$ cat src/rtl/sdemux.sv
// sdemux: parallel-to-serial unpacker for the FFT datapath.
// Takes one packed word of LANES complex samples and emits the samples one
// per cycle, lane 0 (LSBs of data_in) first. An active word (ACT) is being
// drained while a second word can wait in a pending slot (PEND). This lets
// the next word be ready at the last lane, so output runs without gaps.
//
// Ports:
//   clk, rst    rising-edge clock, asynchronous active-high reset
//   flush       synchronous drop of all buffered words (word_cnt is kept)
//   in_valid    data_in holds a packed word
//   in_ready    a word can be accepted (registered, only depends on pend_v)
//   data_in     packed word, lane 0 in the LSBs
//   out_valid   data_out holds a sample
//   out_ready   downstream takes data_out this cycle
//   data_out    current sample
//   out_lane    lane index of data_out
//   out_last    data_out is the final lane of its word
//   word_cnt    number of fully drained words, wraps at 2^16
module sdemux #(
    parameter int SAMPLE_W = 34,
    parameter int LANES    = 4,
    localparam int LW      = $clog2(LANES)
) (
    input  logic                      clk,
    input  logic                      rst,
    input  logic                      flush,
    input  logic                      in_valid,
    output logic                      in_ready,
    input  logic [LANES*SAMPLE_W-1:0] data_in,
    output logic                      out_valid,
    input  logic                      out_ready,
    output logic [SAMPLE_W-1:0]       data_out,
    output logic [LW-1:0]             out_lane,
    output logic                      out_last,
    output logic [15:0]               word_cnt
);

    logic [LANES-1:0][SAMPLE_W-1:0] act;
    logic [LANES-1:0][SAMPLE_W-1:0] pend;
    logic                           act_v;
    logic                           pend_v;
    logic [LW-1:0]                  lane;

    logic accept;
    logic pop;
    logic pop_last;

    // in_ready is a pure function of registered state so upstream never
    // sees a combinational path from out_ready.
    assign in_ready  = !pend_v;
    assign accept    = in_valid && in_ready;
    assign out_valid = act_v;
    assign pop       = act_v && out_ready;
    assign out_last  = act_v && (lane == LW'(LANES - 1));
    assign pop_last  = pop && out_last;
    assign data_out  = act[lane];
    assign out_lane  = lane;

    always_ff @(posedge clk or posedge rst) begin
        if (rst) begin
            act      <= '0;
            pend     <= '0;
            act_v    <= 1'b0;
            pend_v   <= 1'b0;
            lane     <= '0;
            word_cnt <= '0;
        end else if (flush) begin
            // Flush overrides any handshake happening in the same cycle.
            act_v  <= 1'b0;
            pend_v <= 1'b0;
            lane   <= '0;
        end else if (pop_last) begin
            lane     <= '0;
            word_cnt <= word_cnt + 16'd1;
            if (pend_v) begin
                // accept cannot happen here because in_ready is low.
                act    <= pend;
                pend_v <= 1'b0;
            end else if (accept) begin
                act <= data_in;
            end else begin
                act_v <= 1'b0;
            end
        end else begin
            if (pop)
                lane <= lane + LW'(1);
            if (accept) begin
                if (!act_v) begin
                    act   <= data_in;
                    act_v <= 1'b1;
                    lane  <= '0;
                end else begin
                    pend   <= data_in;
                    pend_v <= 1'b1;
                end
            end
        end
    end

endmodule

$ cat config.mk
export PLATFORM = asap7
export DESIGN_NAME = sdemux
export DESIGN_NICKNAME = d
export VERILOG_FILES = /design/src/rtl/sdemux.sv
export SDC_FILE = /design/constraint.sdc
export NUM_CORES = 1
export LEC_CHECK = 0
export ABC_AREA = 1
export ABC_CLOCK_PERIOD_IN_PS = 1386
export BUFFER_PORTS_ARGS = -buffer_cell BUFx2_ASAP7_75t_R
export CORE_UTILIZATION = 60
export CORNER = BC
export CTS_CLUSTER_DIAMETER = 15
export DETAILED_ROUTE_END_ITERATION = 6
export PLACE_DENSITY_LB_ADDON = 0.2
export SLEW_MARGIN = 20
export SYNTH_ARGS = -nofsm -noshare
export SYNTH_HDL_FRONTEND = slang
export SYNTH_SLANG_ARGS = --single-unit
$ cat constraint.sdc
# times in ps, capacitances in fF
create_clock -name clk -period 1386 [get_ports clk]
set_input_delay 69.3 -clock clk [delete_from_list [all_inputs] [get_ports clk]]
set_output_delay 69.3 -clock clk [all_outputs]
set_load 2 [all_outputs]
==> summary.txt, run 1 <==
Via count: 17.9k
Fill cells: 2,307
Multi-input gate area: 112 µm²
Syn Inst Count: 1,942
Starting Density: 61.1%
Worst setup EP type: flop
Seq pwr share: 42.4%
Gate power share: 28.7%
Synth unique cells: 21
Die X: 22.6 µm
Mapped Area: 254 µm²
Layout overhead on the synthesized area: 12.2%
Fin crit share: 36.6%
Largest net degree at the start of global routing: 123
Synth cell count leaders: 430 x INVx1, 292 x DFFASRHQNx1, 278 x AOI21x1
Most used DFF post-synth: DFFASRHQNx1
Vias in the first global route: 16.4k
Max Cap Viol: 0
CTS HTree Levels: 2
First-pass GRT wire length: 8.63 mm
Leak Pwr: 114 nW
R2R depth: 9
WS Path Type: flop to flop
Worst r2r dst: act[59]
Core Rows: 75
Reg2reg start: out_lane[1]
Fin. Hold Viols: 0
Final WL: 5.49 mm
Tightest Pin Transition: 268 ps
Clock Path Buffers: 3
Port bufs: 195
Clock transition at path regs: 12 ps
Root buffer cell: BUFx4
DR pass1 iterations: 4
RSZ-0062 raised after global routing: no
Die area: 509 µm²
PwrDens: 3170 nW/µm²
Largest area contributor in the netlist: DFFASRHQNx1
DRC viols: 0
Yosys top cell area share: 43.6%
# nets final: 2,483
GRT overflow: 0
Crit path max fanout: 53
CP arrival: 563 ps
Max transition margin: 16.2%
Most common cell in the synthesized netlist: INVx1
Core Area: 416 µm²
Psw: 0.304 mW
CTS tree: built
GRT Total Usage: 13.1%
Cts hold-fix bufs: 0
Clk pwr share: 28.9%
Later-pin clock latency in the skew report: 73 ps
Setup Buffers After CTS: 0
Peak VDD IR: 1.18 mV
Switch share: 33.7%
# setup viols final: 0
CP startpoint kind: flop
Post-CTS Resized: 0
Number of buffers created by CTS: 34
Diodes inserted: 0
Chip Height: 22.6 µm
Yosys warning total: 1
Syn avg cell area: 0.131 µm²
Highest Clock Rate: 1970 MHz
Final core utilization: 68.5%
Gpl congestion: 0.620
Final TNS setup: 0 ps
Clock sink count: 292
Layout cell share with drive strength beyond 1: 12.8%
IO Pins: 196
Synth Register Bits: 292
Worst Path Required: 1442 ps
Post-route ant nets: 0
Post-route clock skew: 4.81 ps
Minimum clock period: 507 ps
Ys async rst share: 100%
Sequential share of the synthesized area: 43.6%
Register-to-register setup slack: 879 ps
Worst hold path type: input pin to async pin
Top cells by area, synth: DFFASRHQNx1 44%, AOI21x1 13%, OAI21x1 13%
Initial DRC count: 462
Outcome: complete, no violations
Max Slew Vio Count: 0
Vias per cell: 7.15
Pint: 0.598 mW
Mean routed wirelength per cell: 2.19 µm
Hpwl dp: 3.82 mm
Register area: 111 µm²
worst max path at each step:
stage / startpoint / endpoint / slack [ps]
2_1_floorplan: rst / act[0] / 759
3_3_place_gp: out_lane[1] / act[91] / 926
3_5_place_dp: out_lane[1] / act[91] / 923
4_1_cts: out_lane[1] / act[93] / 918
5_1_grt: out_lane[1] / act[62] / 875
6_report: out_lane[1] / act[59] / 879
power groups by stage:
stage / clock network (mW) / registers (mW) / logic [mW]
finish: 0.261 / 0.383 / 0.259
global placement: 0 / 0.387 / 0.251
detailed placement: 0 / 0.388 / 0.256
global route: 0.273 / 0.386 / 0.272
CTS: 0.262 / 0.383 / 0.257
floorplan: 0 / 0.388 / 0.219
cells in the final DEF, fill, tap and decap left out, drive strengths merged:
master     count
NOR3           2
INV          434
NAND2         54
OAI21        274
AOI21        278
TIEHI        292
AND3           1
NAND3          8
NOR2         164
DFFASRHQN    292
AND2           3
XOR2          14
AO21         274
BUF          270
worst max-delay path, stage by stage, from the launching register on:
cell and delay [ps]:
DFFASRHQNx1 121, INVx3 67, NAND2x2 31, NOR2x2 13, BUFx6f 29, BUFx16f 35
BUFx3 65, AOI21x1 23, AOI21x1 12, OAI21x1 13
final cells by class:
| class | instances | area share, % |
|---|---|---|
| tie | 292 | 4.48 |
| multi-input combinational | 1072 | 39.4 |
| clock buffer | 54 | 2.91 |
| sequential | 292 | 38.9 |
| tap | 150 | 1.54 |
| inverter | 434 | 6.73 |
| timing repair buffer | 216 | 6.09 |
registers in the layout, indices dropped and copies added (netlist names):
| register | count |
|---|---|
| act | 136 |
| pend_v | 1 |
| word_cnt | 16 |
| pend | 136 |
| out_lane | 2 |
| out_valid | 1 |
per-layer routing:
| metal | global-route usage (%) | vias to the layer above | wire length [µm] |
|---|---|---|---|
| M6 | 0 | 2 | 0 |
| M4 | 3.34 | 181 | 687 |
| M7 | 0 | - | 1 |
| M5 | 3.11 | 2 | 211 |
| M3 | 26.3 | 1324 | 2730 |
| M1 | - | 6609 | - |
| M2 | 31.7 | 9822 | 1860 |
kinds of logic after synthesis:
| logic type | after synthesis | synth area share [%] |
|---|---|---|
| AND/OR/NAND/NOR | 232 | 8.42 |
| AO/OA/AOI/OAI | 826 | 34.8 |
| flip-flops | 292 | 43.6 |
| XOR/XNOR | 14 | 0.885 |
| other | 1 | 0.0172 |
| buffers and inverters | 577 | 12.2 |
per-stage QoR:
step,hold slack (ps),setup slack (ps),power (mW),std cells,area (µm²)
4_1_cts,19.1,918,0.901,2506,283
5_1_grt,15.9,875,0.931,2510,285
3_5_place_dp,43.8,923,0.643,2452,275
6_report,20.1,879,0.902,2510,285
2_1_floorplan,41.2,759,0.607,2233,266
3_3_place_gp,43.6,926,0.639,2452,275
No activity file was read; power rests on OpenSTA's default activity.
==> inputs of run 2 (changes only) <==
--- a/config.mk
+++ b/config.mk
@@ -5,8 +5,8 @@
 export SDC_FILE = /design/constraint.sdc
 export NUM_CORES = 1
 export LEC_CHECK = 0
-export ABC_AREA = 1
-export ABC_CLOCK_PERIOD_IN_PS = 1386
+export ABC_AREA = 0
+export ABC_CLOCK_PERIOD_IN_PS = 474
 export BUFFER_PORTS_ARGS = -buffer_cell BUFx2_ASAP7_75t_R
 export CORE_UTILIZATION = 60
 export CORNER = BC
==> constraint.sdc (replaced) <==
# times in ps, capacitances in fF
create_clock -name clk -period 474 [get_ports clk]
set_input_delay 23.7 -clock clk [delete_from_list [all_inputs] [get_ports clk]]
set_output_delay 23.7 -clock clk [all_outputs]
set_load 2 [all_outputs]
==> run 2 against run 1 <==
Highest routed layer unchanged. Sequential cell count is the same. Clock skew fell by 0.067 ps. Sequential power increased to 3.3 times the previous value. Combinational power grew to 3.5 times the previous value. Wire length increased by 26%. Non-clock buffer count increased by 414. Die area fell by 4.3%. Synthesized area down 4.7%. First-iteration DRC count is 46% higher. Cell count grew 6.1%. Critical path depth shrank 4.
==> summary.txt, run 2 <==
Number of buffers created by CTS: 36 (+5.9%)
Biggest regs: act: 136 flops, pend: 136 flops, word_cnt: 16 flops
Dominant combinational cell family by area after synthesis: compound AO/OA/AOI/OAI gates
Root buffer cell: BUFx4
Initial DRC count: 674 (+46%)
Post-synthesis adder-cell area fraction: 0% (unchanged)
Sequential share of the synthesized area: 45.8% (+2.2 points)
Worst setup EP type: output port
Later-pin clock latency in the skew report: 74 ps (about the same)
Commonest non-fill, non-tap cell in the layout: BUFx2
Max Cap Viol: 0 (unchanged)
Final Cell Area: 301 µm² (+5.6%)
Port bufs: 195 (unchanged)
WS Path Type: flop to output port
Setup Buffers After CTS: 0 (unchanged)
Most common cell in the synthesized netlist: DFFASRHQNx1
Fin crit share: 82.8%
Fill cells: 1,962 (-15%)
Leak Pwr: 142 nW (+25%)
Clk pwr share: 27.3% (-1.6 points)
Die area: 487 µm² (-4.3%)
Ys async rst share: 100% (unchanged)
IO Pins: 196 (unchanged)
Worst hold path type: input pin to flop
Final TNS setup: 0 ps (unchanged)
Reg2reg start: pend_v
Yosys warning total: 1 (unchanged)
Crit path to: data_out[8]
# nets final: 2,633 (+6.0%)
Top cells by area, synth: DFFASRHQNx1 46%, OA21x2 12%, AOI21x1 6.6%
Peak VDD IR: 3.23 mV (+170%)
M4 wire len: 1.05 mm (+53%)
Simple-gate share of the synthesized area: 15.4% (+7.0 points)
Vias per cell: 7.94 (+11%)
Tot Pwr: 3.00 mW (+230%)
Psw: 0.946 mW (+210%)
Max transition margin: 17.1% (+0.90 points)
Synth cell count leaders: 292 x DFFASRHQNx1, 276 x OA21x2, 192 x INVx1
# setup viols final: 0 (unchanged)
Syn Inst Count: 1,724 (-11%)
Fin. Hold Viols: 0 (unchanged)
Final WL: 6.94 mm (+26%)
Chip Height: 22.1 µm (-2.2%)
Die X: 22.1 µm (-2.2%)
Crit. Startpoint: out_lane[1]
Layout overhead on the synthesized area: 24.4%
Core Rows: 74 (-1.3%)
Largest area contributor in the netlist: DFFASRHQNx1
Final Hold Slack: 2.66 ps (-17.4 ps)
Hpwl dp: 4.27 mm (+12%)
Seq pwr share: 42.6% (+0.2 points)
CTS HTree Levels: 2 (unchanged)
Post-route clock skew: 4.74 ps (-0.0667 ps)
Cts hold-fix bufs: 342 (+342)
Core Area: 400 µm² (-3.7%)
Worst r2r dst: act[117]
Final std cells w/o fill: 2,664 (+6.1%)
Hold Path Depth: 5
Post-route ant nets: 0 (unchanged)
Synth Register Bits: 292 (unchanged)
Diodes inserted: 0 (unchanged)
Switch share: 31.6% (-2.1 points)
Register-to-register setup slack: 136 ps (-743 ps)
Max Slew Vio Count: 0 (unchanged)
Yosys top cell area share: 45.8% (+2.2 points)
Via count: 21.2k (+18%)
Outcome: complete, no violations
Gpl congestion: 0.604 (-2.7%)
CP arrival: 369 ps (-194 ps)
Starting Density: 60.4% (-0.68 points)
Highest Clock Rate: 2550 MHz
RSZ-0062 raised after global routing: no
Worst setup margin: 81.4 ps (-797 ps)
GRT overflow: 0 (unchanged)
Mean routed wirelength per cell: 2.60 µm (+19%)
Pint: 2.05 mW (+240%)
DRC viols: 0 (unchanged)
Clock Path Buffers: 3 (unchanged)
CP startpoint kind: flop
Area post-placement: 261 µm² (-5.1%)
Minimum clock period: 393 ps
Syn avg cell area: 0.140 µm² (+7.3%)
Worst Path Required: 450 ps (-992 ps)
Post-synthesis compound-gate area fraction: 28.2% (-6.6 points)
Post-placement cell count: 2,190 (-11%)
Largest net degree at the start of global routing: 156 (+27%)
Clock sink count: 292 (unchanged)
Post-CTS Resized: 0 (unchanged)
Most used DFF post-synth: DFFASRHQNx1
Layout cell share with drive strength beyond 1: 43.7% (+31 points)
Multi-input gate area: 108 µm² (-3.8%)
First-pass GRT wire length: 10.4 mm (+20%)
M3 wire length: 3.56 mm (+30%)
Synth unique cells: 29 (+38%)
XOR/XNOR Fraction of Synth Area: 1.03% (+0.15 points)
Tightest Pin Transition: 265 ps (-2.87 ps)
Final core utilization: 75.1% (+6.6 points)
Register area: 111 µm² (unchanged)
Most frequent cells in the layout: 617 x BUFx2, 292 x DFFASRHQNx1, 292 x TIEHIx1, 276 x OA21x2, 190 x INVx1
R2R depth: 5 (-4)
M2 WL: 1.91 mm (+2.5%)
Mapped Area: 242 µm² (-4.7%)
DR pass1 iterations: 4 (unchanged)
GRT Total Usage: 16.7% (+3.6 points)
Vias in the first global route: 18.6k (+14%)
Crit path max fanout: 36 (-32%)
Gate power share: 30.1% (+1.4 points)
Worst Setup Slack post-DPL: 165 ps (-758 ps)
PwrDens: 9970 nW/µm² (+210%)
CTS tree: built
Clock transition at path regs: 13 ps (about the same)
[run 2: worst max-delay path, stage by stage, from the launching register on]
cell,delay (ps)
DFFASRHQNx1,78
BUFx3,39
INVx1,65
OA211x2,61
AO21x1,21
BUFx2,18
[run 2: power by group through the flow]
| stage | Sequential (mW) | Combinational, mW | Clock [mW] |
|---|---|---|---|
| floorplan | 1.28 | 0.666 | 0 |
| global placement | 1.29 | 0.805 | 0 |
| detailed placement | 1.29 | 0.810 | 0 |
| CTS | 1.27 | 0.874 | 0.816 |
| global route | 1.29 | 0.932 | 0.851 |
| finish | 1.28 | 0.902 | 0.819 |
[run 2: how the worst min path moves through the flow]
stage | from | to | slack, ps
6_report | data_in[121] | act[121] | 3
3_5_place_dp | rst | word_cnt[15] | 35
2_1_floorplan | flush | out_valid | 19
5_1_grt | data_in[121] | act[121] | -0.4
3_3_place_gp | rst | word_cnt[15] | 33
4_1_cts | data_in[27] | act[27] | 0.03
[run 2: cell families after synthesis]
family / count (synthesis)
AOI/OAI and AO/OA: 655
buffers and inverters: 384
and+or+nand+nor: 377
DFF: 292
xor gates and xnor gates: 15
other: 1
[run 2: routing by layer]
| metal | vias up | global-route usage [%] | part of all wire [%] |
|---|---|---|---|
| M1 | 7318 | - | - |
| M3 | 2263 | 35.1 | 51 |
| M6 | 6 | 0.129 | 0.13 |
| M7 | - | 0.545 | 0.37 |
| M2 | 11300 | 35.9 | 27 |
| M5 | 8 | 5.95 | 5.6 |
| M4 | 300 | 4.85 | 15 |
[run 2: layout make-up]
| class | instances | share of cell area, % |
|---|---|---|
| flip-flops and latches | 292 | 36.8 |
| multi-input cells | 1047 | 35.9 |
| repair buffers | 630 | 15.7 |
| tie cells | 292 | 4.25 |
| clock buffers | 59 | 2.98 |
| inverters | 193 | 2.84 |
| well taps | 148 | 1.44 |
| clock inverters | 3 | 0.0824 |
==> inputs of run 3 (changes only) <==
--- a/config.mk
+++ b/config.mk
@@ -5,10 +5,10 @@
 export SDC_FILE = /design/constraint.sdc
 export NUM_CORES = 1
 export LEC_CHECK = 0
-export ABC_AREA = 0
-export ABC_CLOCK_PERIOD_IN_PS = 474
+export ABC_AREA = 1
+export ABC_CLOCK_PERIOD_IN_PS = 314
 export BUFFER_PORTS_ARGS = -buffer_cell BUFx2_ASAP7_75t_R
-export CORE_UTILIZATION = 60
+export CORE_UTILIZATION = 54
 export CORNER = BC
 export CTS_CLUSTER_DIAMETER = 15
 export DETAILED_ROUTE_END_ITERATION = 6
==> constraint.sdc (replaced) <==
# times in ps, capacitances in fF
create_clock -name clk -period 314 [get_ports clk]
set_input_delay 15.7 -clock clk [delete_from_list [all_inputs] [get_ports clk]]
set_output_delay 15.7 -clock clk [all_outputs]
set_load 2 [all_outputs]
==> run 3 against run 2 <==
The flow now finishes with violations (hold timing). Critical path depth stayed put. Clock skew is 1.5 ps higher. Sequential share of layout area is 1.7 points lower. Die area is 15% higher. First-iteration DRC count is 23% lower. Setup slack worse by 70 ps. Register-to-register slack worse by 78 ps. Clock-buffer cell count is 34 lower. Non-clock buffer count is 16 higher. Largest power group unchanged. Sequential cell count stayed put. Critical path type unchanged. Cell count is 9.7% higher. Via count is 5.4% lower.
==> summary.txt, run 3 (synthesis gave the netlist of run 1 again) <==
CTS tree: built
Biggest regs: act: 136 flops, pend: 136 flops, word_cnt: 16 flops
Starting Density: 55.1% (-5.3 points)
Hold worst-path end: act[100]
Seq pwr share: 42.0% (-0.6 points)
Diodes inserted: 0 (unchanged)
Fin crit share: 96.3%
Clk pwr share: 26.6% (-0.7 points)
Failing checks: hold timing
Layout cell share with drive strength beyond 1: 25.6% (-18 points)
Clock Path Buffers: 3 (unchanged)
Crit path max fanout: 68 (+89%)
Gate power share: 31.4% (+1.3 points)
Clock sink count: 292 (unchanged)
Worst setup margin: 11.7 ps (-69.8 ps)
Hpwl dp: 4.20 mm (-1.6%)
Largest net degree at the start of global routing: 72 (-54%)
Initial DRC count: 518 (-23%)
Max Cap Viol: 0 (unchanged)
Commonest non-fill, non-tap cell in the layout: BUFx2
Worst r2r dst: act[13]
Via count: 20.0k (-5.4%)
Clock transition at path regs: 19 ps (+6 ps)
# nets final: 2,896 (+10%)
Final TNS setup: 0 ps (unchanged)
Post-route ant nets: 0 (unchanged)
Later-pin clock latency in the skew report: 66 ps (-8 ps)
Fin. Hold Viols: 1 (+1)
DR pass1 iterations: 4 (unchanged)
Tightest Pin Transition: 200 ps (-65.1 ps)
WS Path Type: flop to output port
Final WL: 6.18 mm (-11%)
PwrDens: 12,800 nW/µm² (+28%)
Gpl congestion: 0.603 (-0.17%)
Most frequent cells in the layout: 596 x BUFx2, 428 x INVx1, 292 x DFFASRHQNx1, 292 x TIEHIx1, 278 x AOI21x1
Highest Clock Rate: 3310 MHz
Post-route clock skew: 6.21 ps (+1.46 ps)
Vias per cell: 6.85 (-14%)
Leak Pwr: 134 nW (-5.6%)
CTS HTree Levels: 1 (-1)
Number of buffers created by CTS: 17 (-53%)
DRC viols: 0 (unchanged)
# setup viols final: 0 (unchanged)
Pint: 2.63 mW (+28%)
Reg2reg start: out_valid
Layout overhead on the synthesized area: 24.2%
RSZ-0062 raised after global routing: no
Core Rows: 79 (+6.8%)
Peak VDD IR: 9.55 mV (+200%)
CP startpoint kind: flop
First-pass GRT wire length: 9.70 mm (-6.3%)
Worst Path Required: 298 ps (-152 ps)
Psw: 1.40 mW (+48%)
Worst setup EP type: output port
CP arrival: 287 ps (-82 ps)
Core Area: 461 µm² (+15%)
Final Hold Slack: -1.03 ps (-3.69 ps)
Worst Setup Slack post-DPL: 75.3 ps (-89.6 ps)
Max Slew Vio Count: 0 (unchanged)
Max transition margin: 37.4% (+20 points)
Fill cells: 2,365 (+21%)
IO Pins: 196 (unchanged)
GRT overflow: 0 (unchanged)
Worst hold path type: input pin to flop
GRT Total Usage: 13.2% (-3.5 points)
Setup Buffers After CTS: 0 (unchanged)
Hold Path Depth: 7 (+2)
Outcome: complete, but fails checks
Root buffer cell: BUFx8
Vias in the first global route: 18.3k (-1.6%)
Chip Height: 23.7 µm (+7.3%)
Die X: 23.7 µm (+7.3%)
Switch share: 34.7% (+3.2 points)
R2R depth: 7 (+2)
Minimum clock period: 302 ps
Hold Crit Start: data_in[100]
Register-to-register setup slack: 58 ps (-78 ps)
Port bufs: 195 (unchanged)
Final core utilization: 68.4% (-6.7 points)
Die area: 561 µm² (+15%)
Mean routed wirelength per cell: 2.12 µm (-19%)
Tot Pwr: 4.03 mW (+34%)
==> run 3: cell types whose count changed in the layout (fill, tap and decap cells not counted), sizes merged, moves of 18 or more <==
cell,delta
AO21,+104
AOI21,+141
BUF,-18
INV,+242
NAND2,+19
NOR2,+159
OA21,-276
OA211,-34
OAI21,+238
OR2,-36
OR3,-145
OR5,-137
==> run 3: layer usage <==
| metal | routed length, µm | GRT usage [%] |
|---|---|---|
| M6 | 0 | 0 |
| M5 | 174 | 2.28 |
| M2 | 2170 | 32.0 |
| M7 | 0 | 0 |
| M3 | 3200 | 28.3 |
| M4 | 638 | 1.89 |
==> run 3: final cells by class <==
type	count	area, µm²	area share (%)
flip-flops and latches	292	111	35.1
multi-input cells	1072	112	35.6
clock buffers	25	6.33	2.01
clock inverters	4	0.365	0.116
repair buffers	646	49.1	15.6
tie cells	292	12.8	4.05
inverters	434	19.2	6.10
well taps	158	4.61	1.46
==> run 3: power by group through the flow <==
| stage | combinational, mW | sequential, mW | clock (mW) |
|---|---|---|---|
| after floorplan | 0.967 | 1.70 | 0 |
| after global placement | 1.12 | 1.71 | 0 |
| after detailed placement | 1.14 | 1.71 | 0 |
| after CTS | 1.25 | 1.69 | 1.08 |
| after global routing | 1.32 | 1.70 | 1.11 |
| final | 1.26 | 1.69 | 1.07 |
==> run 3: worst max-delay path, stage by stage, from the launching register on <==
cell	delay, ps
DFFASRHQNx1	56
BUFx4	46
AO21x1	33
AO21x1	20
NAND2x1	12
BUFx2	16
==> run 3: what timing repair did <==
item                                    in CTS  in global routing
endpoints found under the setup margin       0                 23
hold buffers                               399                  0
gates resized for setup                      0                  1
hold endpoints to repair                   349                  0
==> run 3: worst max path at each step <==
stage                         endpoint  cells after the start  slack, ps   startpoint
after floorplan                 act[0]                      1         24          rst
after global placement         act[78]                      7         77  out_lane[1]
after detailed placement       act[40]                      7         75    out_valid
after CTS                 data_out[20]                      5         19  out_lane[0]
after global routing      data_out[13]                      5         11  out_lane[0]
final                     data_out[13]                      5         12  out_lane[0]
==> run 3: through the flow <==
stage	hold WS, ps	area [µm²]	instances
floorplan	30.7	266	2233
global placement	40.2	279	2495
detailed placement	40.6	279	2495
CTS	0.0764	315	2923
global route	0.218	315	2923
finish	-1.03	315	2923
